## config.mk

```make
export PLATFORM = asap7
export DESIGN_NAME = regwb_arbiter
export DESIGN_NICKNAME = d
export VERILOG_FILES = /design/src/rtl/regwb_arbiter.sv
export SDC_FILE = /design/constraint.sdc
export NUM_CORES = 1
export LEC_CHECK = 0
export ABC_CLOCK_PERIOD_IN_PS = 420
export BUFFER_PORTS_ARGS = -buffer_cell BUFx3_ASAP7_75t_R
export CAP_MARGIN = 20
export CORE_AREA = 2 2 12.7 15
export CORNER = TC
export CTS_CLUSTER_SIZE = 40
export DETAILED_ROUTE_END_ITERATION = 8
export DIE_AREA = 0 0 14.7 17
export HOLD_SLACK_MARGIN = 10.0
export PLACE_DENSITY = 0.72
export REMOVE_ABC_BUFFERS = 1
export SETUP_SLACK_MARGIN = 20.0
export SLEW_MARGIN = 25
export SYNTH_ARGS = -nofsm -noshare
export SYNTH_HDL_FRONTEND = slang
export SYNTH_SLANG_ARGS = --single-unit
```

## constraint.sdc

```tcl
# times in ps, capacitances in fF
create_clock -name clk -period 420 [get_ports clk]
set_input_delay 126 -clock clk [delete_from_list [all_inputs] [get_ports clk]]
set_output_delay 126 -clock clk [all_outputs]
set_load 0.5 [all_outputs]
```

## src/rtl/regwb_arbiter.sv

```systemverilog
// Write-back arbiter: round-robin selection among ALU, LSU and MDU results into one
// register-file write port, plus a busy scoreboard of destinations with pending writes.
module regwb_arbiter (
  input  logic        clk,
  input  logic        rst_n,
  input  logic [2:0]  req_valid,
  input  logic [14:0] req_rd,
  input  logic [95:0] req_data,
  output logic [2:0]  req_ready,
  input  logic        rsv_valid,
  input  logic [4:0]  rsv_rd,
  input  logic        flush,
  output logic        wb_valid,
  output logic [4:0]  wb_rd,
  output logic [31:0] wb_data,
  output logic [31:0] busy
);

  logic [1:0]  rr_ptr_r;
  logic        wb_valid_r;
  logic [4:0]  wb_rd_r;
  logic [31:0] wb_data_r;
  logic [31:0] busy_r;

  logic [2:0]  grant_s;
  logic [2:0]  ready_s;
  logic        hs_s;
  logic [1:0]  gidx_s;
  logic [1:0]  ptr_next_s;
  logic [4:0]  sel_rd_s;
  logic [31:0] sel_data_s;
  logic [31:0] busy_set_s;
  logic [31:0] busy_clr_s;
  logic [31:0] busy_next_s;

  // Search starts at ptr and walks upward with wrap; an out-of-range ptr behaves as 0.
  function automatic logic [2:0] rr_pick(input logic [1:0] ptr, input logic [2:0] valid);
    logic [2:0] g;
    g = 3'b000;
    case (ptr)
      2'd1: begin
        if (valid[1])      g = 3'b010;
        else if (valid[2]) g = 3'b100;
        else if (valid[0]) g = 3'b001;
        else               g = 3'b000;
      end
      2'd2: begin
        if (valid[2])      g = 3'b100;
        else if (valid[0]) g = 3'b001;
        else if (valid[1]) g = 3'b010;
        else               g = 3'b000;
      end
      default: begin
        if (valid[0])      g = 3'b001;
        else if (valid[1]) g = 3'b010;
        else if (valid[2]) g = 3'b100;
        else               g = 3'b000;
      end
    endcase
    return g;
  endfunction

  // One-hot mask for a register index; x0 never produces a bit.
  function automatic logic [31:0] reg_mask(input logic en, input logic [4:0] rd);
    logic [31:0] m;
    m = 32'h0000_0000;
    if (en && (rd != 5'd0)) m = 32'h0000_0001 << rd;
    else                    m = 32'h0000_0000;
    return m;
  endfunction

  // Grant selection depends only on valid bits and the rotation pointer.
  always_comb begin
    grant_s = rr_pick(rr_ptr_r, req_valid);
    if (rst_n) ready_s = grant_s;
    else       ready_s = 3'b000;
  end

  assign req_ready = ready_s;
  assign hs_s      = |(req_valid & ready_s);

  // Decode the granted requester and pick its destination and data.
  always_comb begin
    gidx_s     = 2'd0;
    ptr_next_s = 2'd1;
    sel_rd_s   = 5'd0;
    sel_data_s = 32'h0000_0000;
    case (grant_s)
      3'b010:  gidx_s = 2'd1;
      3'b100:  gidx_s = 2'd2;
      default: gidx_s = 2'd0;
    endcase
    case (gidx_s)
      2'd1: begin
        sel_rd_s   = req_rd[9:5];
        sel_data_s = req_data[63:32];
        ptr_next_s = 2'd2;
      end
      2'd2: begin
        sel_rd_s   = req_rd[14:10];
        sel_data_s = req_data[95:64];
        ptr_next_s = 2'd0;
      end
      default: begin
        sel_rd_s   = req_rd[4:0];
        sel_data_s = req_data[31:0];
        ptr_next_s = 2'd1;
      end
    endcase
  end

  // Scoreboard next state: a set beats a same-register clear, flush beats everything.
  always_comb begin
    busy_set_s = reg_mask(rsv_valid, rsv_rd);
    busy_clr_s = reg_mask(hs_s, sel_rd_s);
    if (flush) busy_next_s = 32'h0000_0000;
    else       busy_next_s = ((busy_r & ~busy_clr_s) | busy_set_s) & 32'hFFFF_FFFE;
  end

  // Pointer, write-back register and scoreboard state.
  always_ff @(posedge clk) begin
    if (!rst_n) begin
      rr_ptr_r   <= 2'd0;
      wb_valid_r <= 1'b0;
      wb_rd_r    <= 5'd0;
      wb_data_r  <= 32'h0000_0000;
      busy_r     <= 32'h0000_0000;
    end else begin
      busy_r <= busy_next_s;
      if (hs_s) begin
        rr_ptr_r   <= ptr_next_s;
        wb_valid_r <= (sel_rd_s != 5'd0);
        wb_rd_r    <= sel_rd_s;
        wb_data_r  <= sel_data_s;
      end else begin
        rr_ptr_r   <= rr_ptr_r;
        wb_valid_r <= 1'b0;
        wb_rd_r    <= wb_rd_r;
        wb_data_r  <= wb_data_r;
      end
    end
  end

  assign wb_valid = wb_valid_r;
  assign wb_rd    = wb_rd_r;
  assign wb_data  = wb_data_r;
  assign busy     = busy_r;

endmodule

```

Word level (Yosys, flattened, before mapping). Cells that the tools add are included.

Memories: 0. Input port bits: 123. Logic and storage cells: 43. Flip-flop bits (word level): 72. Output and inout port bits: 73. ROM bits: 0. Memory bits (writable): 0. Bits in latches: 0.

Magnitude comparators: 0. Bitwise operators: 5. Add/subtract/negate cells: 0. Shift operators: 2. Muxes and demuxes: 17. Div/mod/pow operators: 0. Multipliers: 0. Reductions and logical operators: 7. Eq/ne operators: 6.

Operators by type and width (count): 32-bit two-way mux (2); 32-bit one-hot mux with 2 select lines (1); 1-bit by 5-bit left shift with 32-bit output (first input constant) (2); 32-bit AND (1); 32-bit inverter (1); 32-bit OR (1); 3-bit two-way mux (7); 5-bit one-hot mux with 2 select lines (1); 5-bit nonzero test (2); 2-bit one-hot mux with 2 select lines (2); 3-bit one-hot mux with 2 select lines (1); 2-bit by 1-bit equality test with 1-bit output (second input constant) (2); 2-bit equality test (second input constant) (2); 2-bit two-way mux (2); 3-bit AND (1); 3-bit by 2-bit equality test with 1-bit output (second input constant) (1); 3-bit equality test (second input constant) (1); 3-bit OR reduction (1); 1-bit logical AND (2); 2-bit AND reduction (1); 2-bit OR reduction (1); 1-bit two-way mux (1); 1-bit inverter (1).

Longest topological paths before layout. Gate-level depths: netlist (run 1).

Depth in word-level cells: 14. Gate-level depth with buffers: 9. Depth with buffers taken out: 6.

Worst setup path before layout (run 1). Ideal clock, no wire load.

Path kind: input to output. From: input req_valid[0]. To: output req_ready[2]. Path slack: 18.5 ps. Arrival: 275.5 ps. Data required time: 294.0 ps. Buffers on the path: 3. Stages on the path: 6. Cell sequence: BUFx6f > OA22x2 > AOI21x1 > BUFx6f > BUFx2 > AND2x2.

Cells in the longest elaborated chain, start to end: 3.

Ends and longest elaborated chain: start, declared (line 6) `input logic [2:0] req_valid,`; 3-bit two-way mux (line 54) `if (valid[0]) g = 3'b001;`; 3-bit one-hot mux with 2 select lines (line 40) `case (ptr)`; 3-bit two-way mux (line 75) `if (rst_n) ready_s = grant_s;`; end, declared (line 9) `output logic [2:0] req_ready,`.

Every way passes these cells.

Worst setup path after layout (run 1).
From: input req_valid[0]. To: output req_ready[1].

Cells in the longest elaborated chain, start to end: 4. Elaborated cells on any way between the ends: 5. Classes of those cells: 5 x mux.

Ends and longest elaborated chain: 2-bit two-way mux (line 49) `else if (valid[0]) g = 3'b001;`; 3-bit two-way mux (line 48) `if (valid[2]) g = 3'b100;`; 3-bit one-hot mux with 2 select lines * (line 40); 3-bit two-way mux * (line 75).

Every way passes the cells marked *; elsewhere a longest branch is shown, timed or not.

==> impl_metrics.env, run 1 <==
export IMPL_status="complete, no violations"
export IMPL_power_leakage_nw=77.27
export IMPL_hpwlAfterDp_um=1457
export IMPL_antennaDiodeCount=0
export IMPL_p_total_uw=527.5
export IMPL_via_count=5320
export IMPL_hold_path_cell_count=2
export IMPL_min_delay_start="wb_rd[4]"
export IMPL_ant_nets=0
export IMPL_reg2reg_setup_slack_ps=58
export IMPL_wl_m4_um=333
export IMPL_dr_wl_m3_um=774
export IMPL_rsz0062_at_grt="no"
export IMPL_worstPathArrival_ps=265
export IMPL_cp_required_ps=294
export IMPL_critical_path_class="primary input to primary output"
export IMPL_die_area_um2=249.9
export IMPL_cts_tree="built"
export IMPL_grt_pass1_vias=5091
export IMPL_cp_end_kind="primary output"
export IMPL_port_buffers=194
export IMPL_setup_viol=0
export IMPL_fill_cells=751
export IMPL_relSlewSlack_pct=50.67
export IMPL_powerDensity_nw_per_um2=6611
export IMPL_fin_area_um2=79.80
export IMPL_boundaryPins=196
export IMPL_hold_path_endpoint="wb_rd[4]"
export IMPL_die_w_um=14.70
export IMPL_setup_ws_ps=29.44
export IMPL_syn_inst=485
export IMPL_gp_congestion=0.5565
export IMPL_start_util_pct=44.11
export IMPL_worst_clock_skew_ps=3.406
export IMPL_r2r_start="rr_ptr_r[1]"
export IMPL_m2Wirelength_um=576
export IMPL_layout_drive_gt1_share_pct=57.86
export IMPL_cp_start_kind="primary input"
export IMPL_cts_hold_fix_buffers=0
export IMPL_grt_ovfl_total=0
export IMPL_grt_start_max_net_pins=71
export IMPL_tightestPinTransition_ps=157.9
export IMPL_wl_um=1807
export IMPL_cts_buffers=9
export IMPL_avgSynthCellArea_um2=0.1228
export IMPL_fin_nets=792
export IMPL_r2r_end="busy[20]"
export IMPL_first_pass_iters=4
export IMPL_irDropWorstVdd_mv=2.775
export IMPL_clk_latency_ps=62
export IMPL_clk_pin_slew_ps=22
export IMPL_synth_main_ff_cell="DFFHQNx1"
export IMPL_dp_slack_ps=1.605
export IMPL_ctsLongestPathBuffers=2
export IMPL_grt_usage_pct=8.515
export IMPL_core_area_um2=135.0
export IMPL_clock_sinks=71
export IMPL_synth_seq_cells=71
export IMPL_place_area_um2=77.24
export IMPL_r2r_cells=8
export IMPL_drtIter0Drc=158
export IMPL_path_max_fanout=12
export IMPL_utilization_pct=59.11
export IMPL_area_delta_synth_final_pct=34.01
export IMPL_fmax_mhz=2560
export IMPL_h_tree_depth=3
export IMPL_final_hold_viol_count=0
export IMPL_hold_path_class="flop to flop"
export IMPL_final_cell_mix="209 x BUFx3, 77 x INVx1, 70 x DFFHQNx1"
export IMPL_slew_violations=0
export IMPL_async_flop_share_pct=0
export IMPL_drc=0
export IMPL_avgViaCountPerCell=6.927
export IMPL_synth_distinct_cells=29
export IMPL_ys_seq_area_share_pct=34.77
export IMPL_synth_warnings=1
export IMPL_period_share_pct=92.99
export IMPL_final_common_cell="BUFx3"
export IMPL_syn_area_um2=59.55
export IMPL_die_y_um=17
export IMPL_maxCapViolCount=0
export IMPL_routed_wire_length_per_instance_um=2.353
export IMPL_cts_root_buf="BUFx4"
export IMPL_fp_row_count=47
export IMPL_period_minus_slack_ps=390.6
export IMPL_grt_pass1_wl_um=2688
## worst max-delay path: stages
cell and delay [ps]:
BUFx3 21, NAND2x1 10, OA211x2 54, AND2x2 31, BUFx3 18
## synthesized netlist by cell type (4+ instances only)
cell type,number,area [um^2]
AND3x1,20,1.750
AOI21x1,4,0.4666
INVx1,77,3.368
OR2x2,4,0.3499
AO221x1,11,1.604
DFFHQNx1,71,20.70
OR3x1,40,3.499
AND4x1,5,0.5103
NAND2x1,30,2.624
AND2x2,30,2.624
AO222x2,24,4.199
OR4x1,5,0.5103
AO21x1,8,0.6998
BUFx2,30,2.187
BUFx6f,6,0.8748
AOI221x1,4,0.8165
OA211x2,40,4.666
OA21x2,59,6.022
## sequential cells by signal (all words and copies together) (netlist names)
signal	count
wb_data	32
busy	31
rr_ptr_r	2
wb_valid	1
wb_rd	5
## where the power goes
group | internal, mW | switching [mW] | total [mW]
logic | 0.0830 | 0.0636 | 0.147
clock network | 0.0891 | 0.0734 | 0.162
registers | 0.212 | 0.00653 | 0.218
total | 0.384 | 0.144 | 0.528
## how the worst max path moves through the flow
stage / slack [ps] / startpoint / to / cells after the start
6_report: 29 / req_valid[0] / req_ready[1] / 5
3_3_place_gp: 8 / req_valid[1] / busy[28] / 7
3_5_place_dp: 2 / req_valid[1] / busy[20] / 7
2_1_floorplan: -59 / req_valid[1] / busy[9] / 5
4_1_cts: 22 / rr_ptr_r[0] / req_ready[1] / 4
5_1_grt: 24 / rr_ptr_r[0] / req_ready[1] / 4
## kinds of logic (layout without fill, tap and decap cells)
group,count (synthesis),after routing,share of synthesized area (%)
other cells,1,1,0.07346
buf+inv,116,305,11.19
compound gates,156,156,32.74
simple gates,141,141,21.23
flops,71,71,34.77
## repair_timing
action                     CTS  global route
pin swaps                    1             1
setup buffers                1             4
resized for setup            0             1
setup endpoints to repair    1             1
## routing by layer
metal	vias to the layer above	track usage [%]	part of all wire (%)
M1	2104	-	-
M2	2717	15.11	32
M3	394	15.42	43
M4	105	7.898	18
M5	0	3.870	6.8
M6	0	0	0
M7	-	0	0
## metrics by stage
| step | hold slack (ps) | std cells | setup TNS [ps] |
|---|---|---|---|
| 6_report | 78.13 | 768 | 0 |
| 5_1_grt | 80.37 | 768 | 0 |
| 4_1_cts | 78.19 | 764 | 0 |
| 3_5_place_dp | 77.81 | 747 | 0 |
| 3_3_place_gp | 76.51 | 747 | 0 |
| 2_1_floorplan | 74.87 | 447 | -2698 |
## final cells by class
| cell class | instances | area, um^2 | share of cell area [%] |
|---|---|---|---|
| clock inverters | 3 | 0.2187 | 0.2741 |
| inverters | 78 | 3.426 | 4.294 |
| repair buffers | 211 | 18.63 | 23.35 |
| multi-input cells | 297 | 32.13 | 40.27 |
| clock buffers | 13 | 1.881 | 2.357 |
| flip-flops and latches | 71 | 20.72 | 25.96 |
| tie cells | 1 | 0.04374 | 0.05481 |
| well taps | 94 | 2.741 | 3.435 |
(Power assumes the default switching activity.)
==> run 2: changes to the inputs <==
--- a/config.mk
+++ b/config.mk
@@ -8,11 +8,11 @@
 export ABC_CLOCK_PERIOD_IN_PS = 420
 export BUFFER_PORTS_ARGS = -buffer_cell BUFx3_ASAP7_75t_R
 export CAP_MARGIN = 20
-export CORE_AREA = 2 2 12.7 15
+export CORE_AREA = 1 1 11.7 14
 export CORNER = TC
 export CTS_CLUSTER_SIZE = 40
 export DETAILED_ROUTE_END_ITERATION = 8
-export DIE_AREA = 0 0 14.7 17
+export DIE_AREA = 0 0 12.7 15
 export HOLD_SLACK_MARGIN = 10.0
 export PLACE_DENSITY = 0.72
 export REMOVE_ABC_BUFFERS = 1
==> impl_metrics.env, run 2 (synthesized netlist as in run 1, its figures left out) <==
export IMPL_avgViaCountPerCell=7.024
export IMPL_critPathSlowestCell="DFFHQNx1"
export IMPL_layout_drive_gt1_share_pct=57.40
export IMPL_hpwlAfterDp_um=1252
export IMPL_final_common_cell="BUFx3"
export IMPL_cts_buffers=9
export IMPL_place_area_um2=77.13
export IMPL_cp_required_ps=294
export IMPL_h_tree_depth=3
export IMPL_first_pass_iters=4
export IMPL_drc=0
export IMPL_boundaryPins=196
export IMPL_cp_start_kind="flop"
export IMPL_period_minus_slack_ps=381.4
export IMPL_die_area_um2=190.5
export IMPL_path_max_fanout=5
export IMPL_power_leakage_nw=75.85
export IMPL_antennaDiodeCount=0
export IMPL_core_area_um2=135.0
export IMPL_critical_path_class="flop to primary output"
export IMPL_postCtsSetupBuffers=0
export IMPL_cts_tree="built"
export IMPL_gp_congestion=0.5890
export IMPL_fmax_mhz=2622
export IMPL_grt_ovfl_total=0
export IMPL_status="complete, no violations"
export IMPL_final_cell_mix="205 x BUFx3, 77 x INVx1, 71 x DFFHQNx1"
export IMPL_cts_root_buf="BUFx4"
export IMPL_via_count=5359
export IMPL_slew_violations=0
export IMPL_dp_cells=747
export IMPL_grt_pass1_wl_um=2492
export IMPL_clk_latency_ps=62
export IMPL_dr_wl_m3_um=695
export IMPL_area_delta_synth_final_pct=32.66
export IMPL_wl_m4_um=219
export IMPL_fin_nets=787
export IMPL_irDropWorstVdd_mv=2.421
export IMPL_ant_nets=0
export IMPL_worst_clock_skew_ps=3.325
export IMPL_layout_cells_non_filler=763
export IMPL_worstPathArrival_ps=255
export IMPL_hold_path_class="flop to flop"
export IMPL_final_hold_viol_count=0
export IMPL_m2Wirelength_um=558
export IMPL_cts_hold_fix_buffers=0
export IMPL_cp_end_kind="primary output"
export IMPL_grt_start_max_net_pins=62
export IMPL_routed_top_layer="M5"
export IMPL_die_w_um=12.70
export IMPL_period_share_pct=90.81
export IMPL_grt_usage_pct=10.09
export IMPL_routed_wire_length_per_instance_um=2.080
export IMPL_port_buffers=194
export IMPL_powerDensity_nw_per_um2=6451
export IMPL_slowest_delay_ps=67
export IMPL_largest_reg_flops=32
export IMPL_die_y_um=15
export IMPL_tightestPinTransition_ps=168.9
export IMPL_start_util_pct=44.11
export IMPL_ctsLongestPathBuffers=2
export IMPL_cp_cell_sequence="INVx1 -> OR3x1 -> AOI21x1 -> AND2x2 -> BUFx3"
export IMPL_drtIter0Drc=124
export IMPL_fin_area_um2=78.99
export IMPL_clk_pin_slew_ps=21
export IMPL_grt_pass1_vias=5191
export IMPL_cts_resized=0
export IMPL_rsz0062_at_grt="no"
export IMPL_clock_sinks=71
export IMPL_setup_viol=0
export IMPL_maxCapViolCount=0
export IMPL_relSlewSlack_pct=47.23
export IMPL_wl_um=1587
export IMPL_fp_row_count=47
export IMPL_holdWs_ps=76.88
export IMPL_fill_cells=758
run 2: changes by cell type in the layout (fill, tap and decap cells not counted):
cell / previous run / this run
BUFx3: 209 / 205
BUFx2: 0 / 2
DFFHQNx2: 1 / 0
BUFx24: 1 / 0
INVx3: 3 / 1
DFFHQNx1: 70 / 71
run 2: path summary, 6_finish.rpt:
path | from | to | slack (ps) | cells after the start
min | wb_rd[4] | wb_rd[4] | 77 | 2
max | rr_ptr_r[1] | req_ready[2] | 39 | 5
min reg2reg | wb_rd[4] | wb_rd[4] | 77 | 2
max reg2reg | rr_ptr_r[0] | busy[28] | 83 | 6
run 2: final cells by class:
type,instances,area [um^2],area share [%]
Timing Repair Buffer,206,18.08,22.89
Clock buffer,15,1.793,2.270
Clock inverter,1,0.07290,0.09229
Sequential cell,71,20.70,26.21
Inverter,78,3.426,4.337
Multi-Input combinational cell,297,32.13,40.68
Tie cell,1,0.04374,0.05537
Tap cell,94,2.741,3.470
run 2: power by group:
part           total (mW)  internal, mW  switching [mW]
Combinational       0.144        0.0814          0.0624
Sequential          0.218         0.212         0.00655
Clock               0.147        0.0781          0.0692
run 2: worst max-delay path: cells and delay by family, from the launching register on:
family	cells	cell delay (ps)
buffers and inverters	2	41
flip-flops	1	67
AO/OA/AOI/OAI	1	20
AND/OR/NAND/NOR	2	64
run 2: layer usage:
| metal | track usage (%) | up-vias |
|---|---|---|
| M1 | - | 2094 |
| M6 | 0 | 0 |
| M7 | 0 | - |
| M5 | 4.960 | 0 |
| M3 | 18.48 | 397 |
| M2 | 20.35 | 2762 |
| M4 | 6.033 | 106 |
run 2: through the flow:
stage / setup TNS [ps] / total power, mW / setup WS (ps) / utilization [%]
6_report: 0 / 0.5096 / 38.61 / 58.52
5_1_grt: 0 / 0.5244 / 30.30 / 58.52
4_1_cts: 0 / 0.5103 / 39.22 / 58.52
3_5_place_dp: 0 / 0.3694 / 22.55 / 57.13
3_3_place_gp: 0 / 0.3685 / 28.84 / 57.13
2_1_floorplan: -2698 / 0.3095 / -59.09 / -
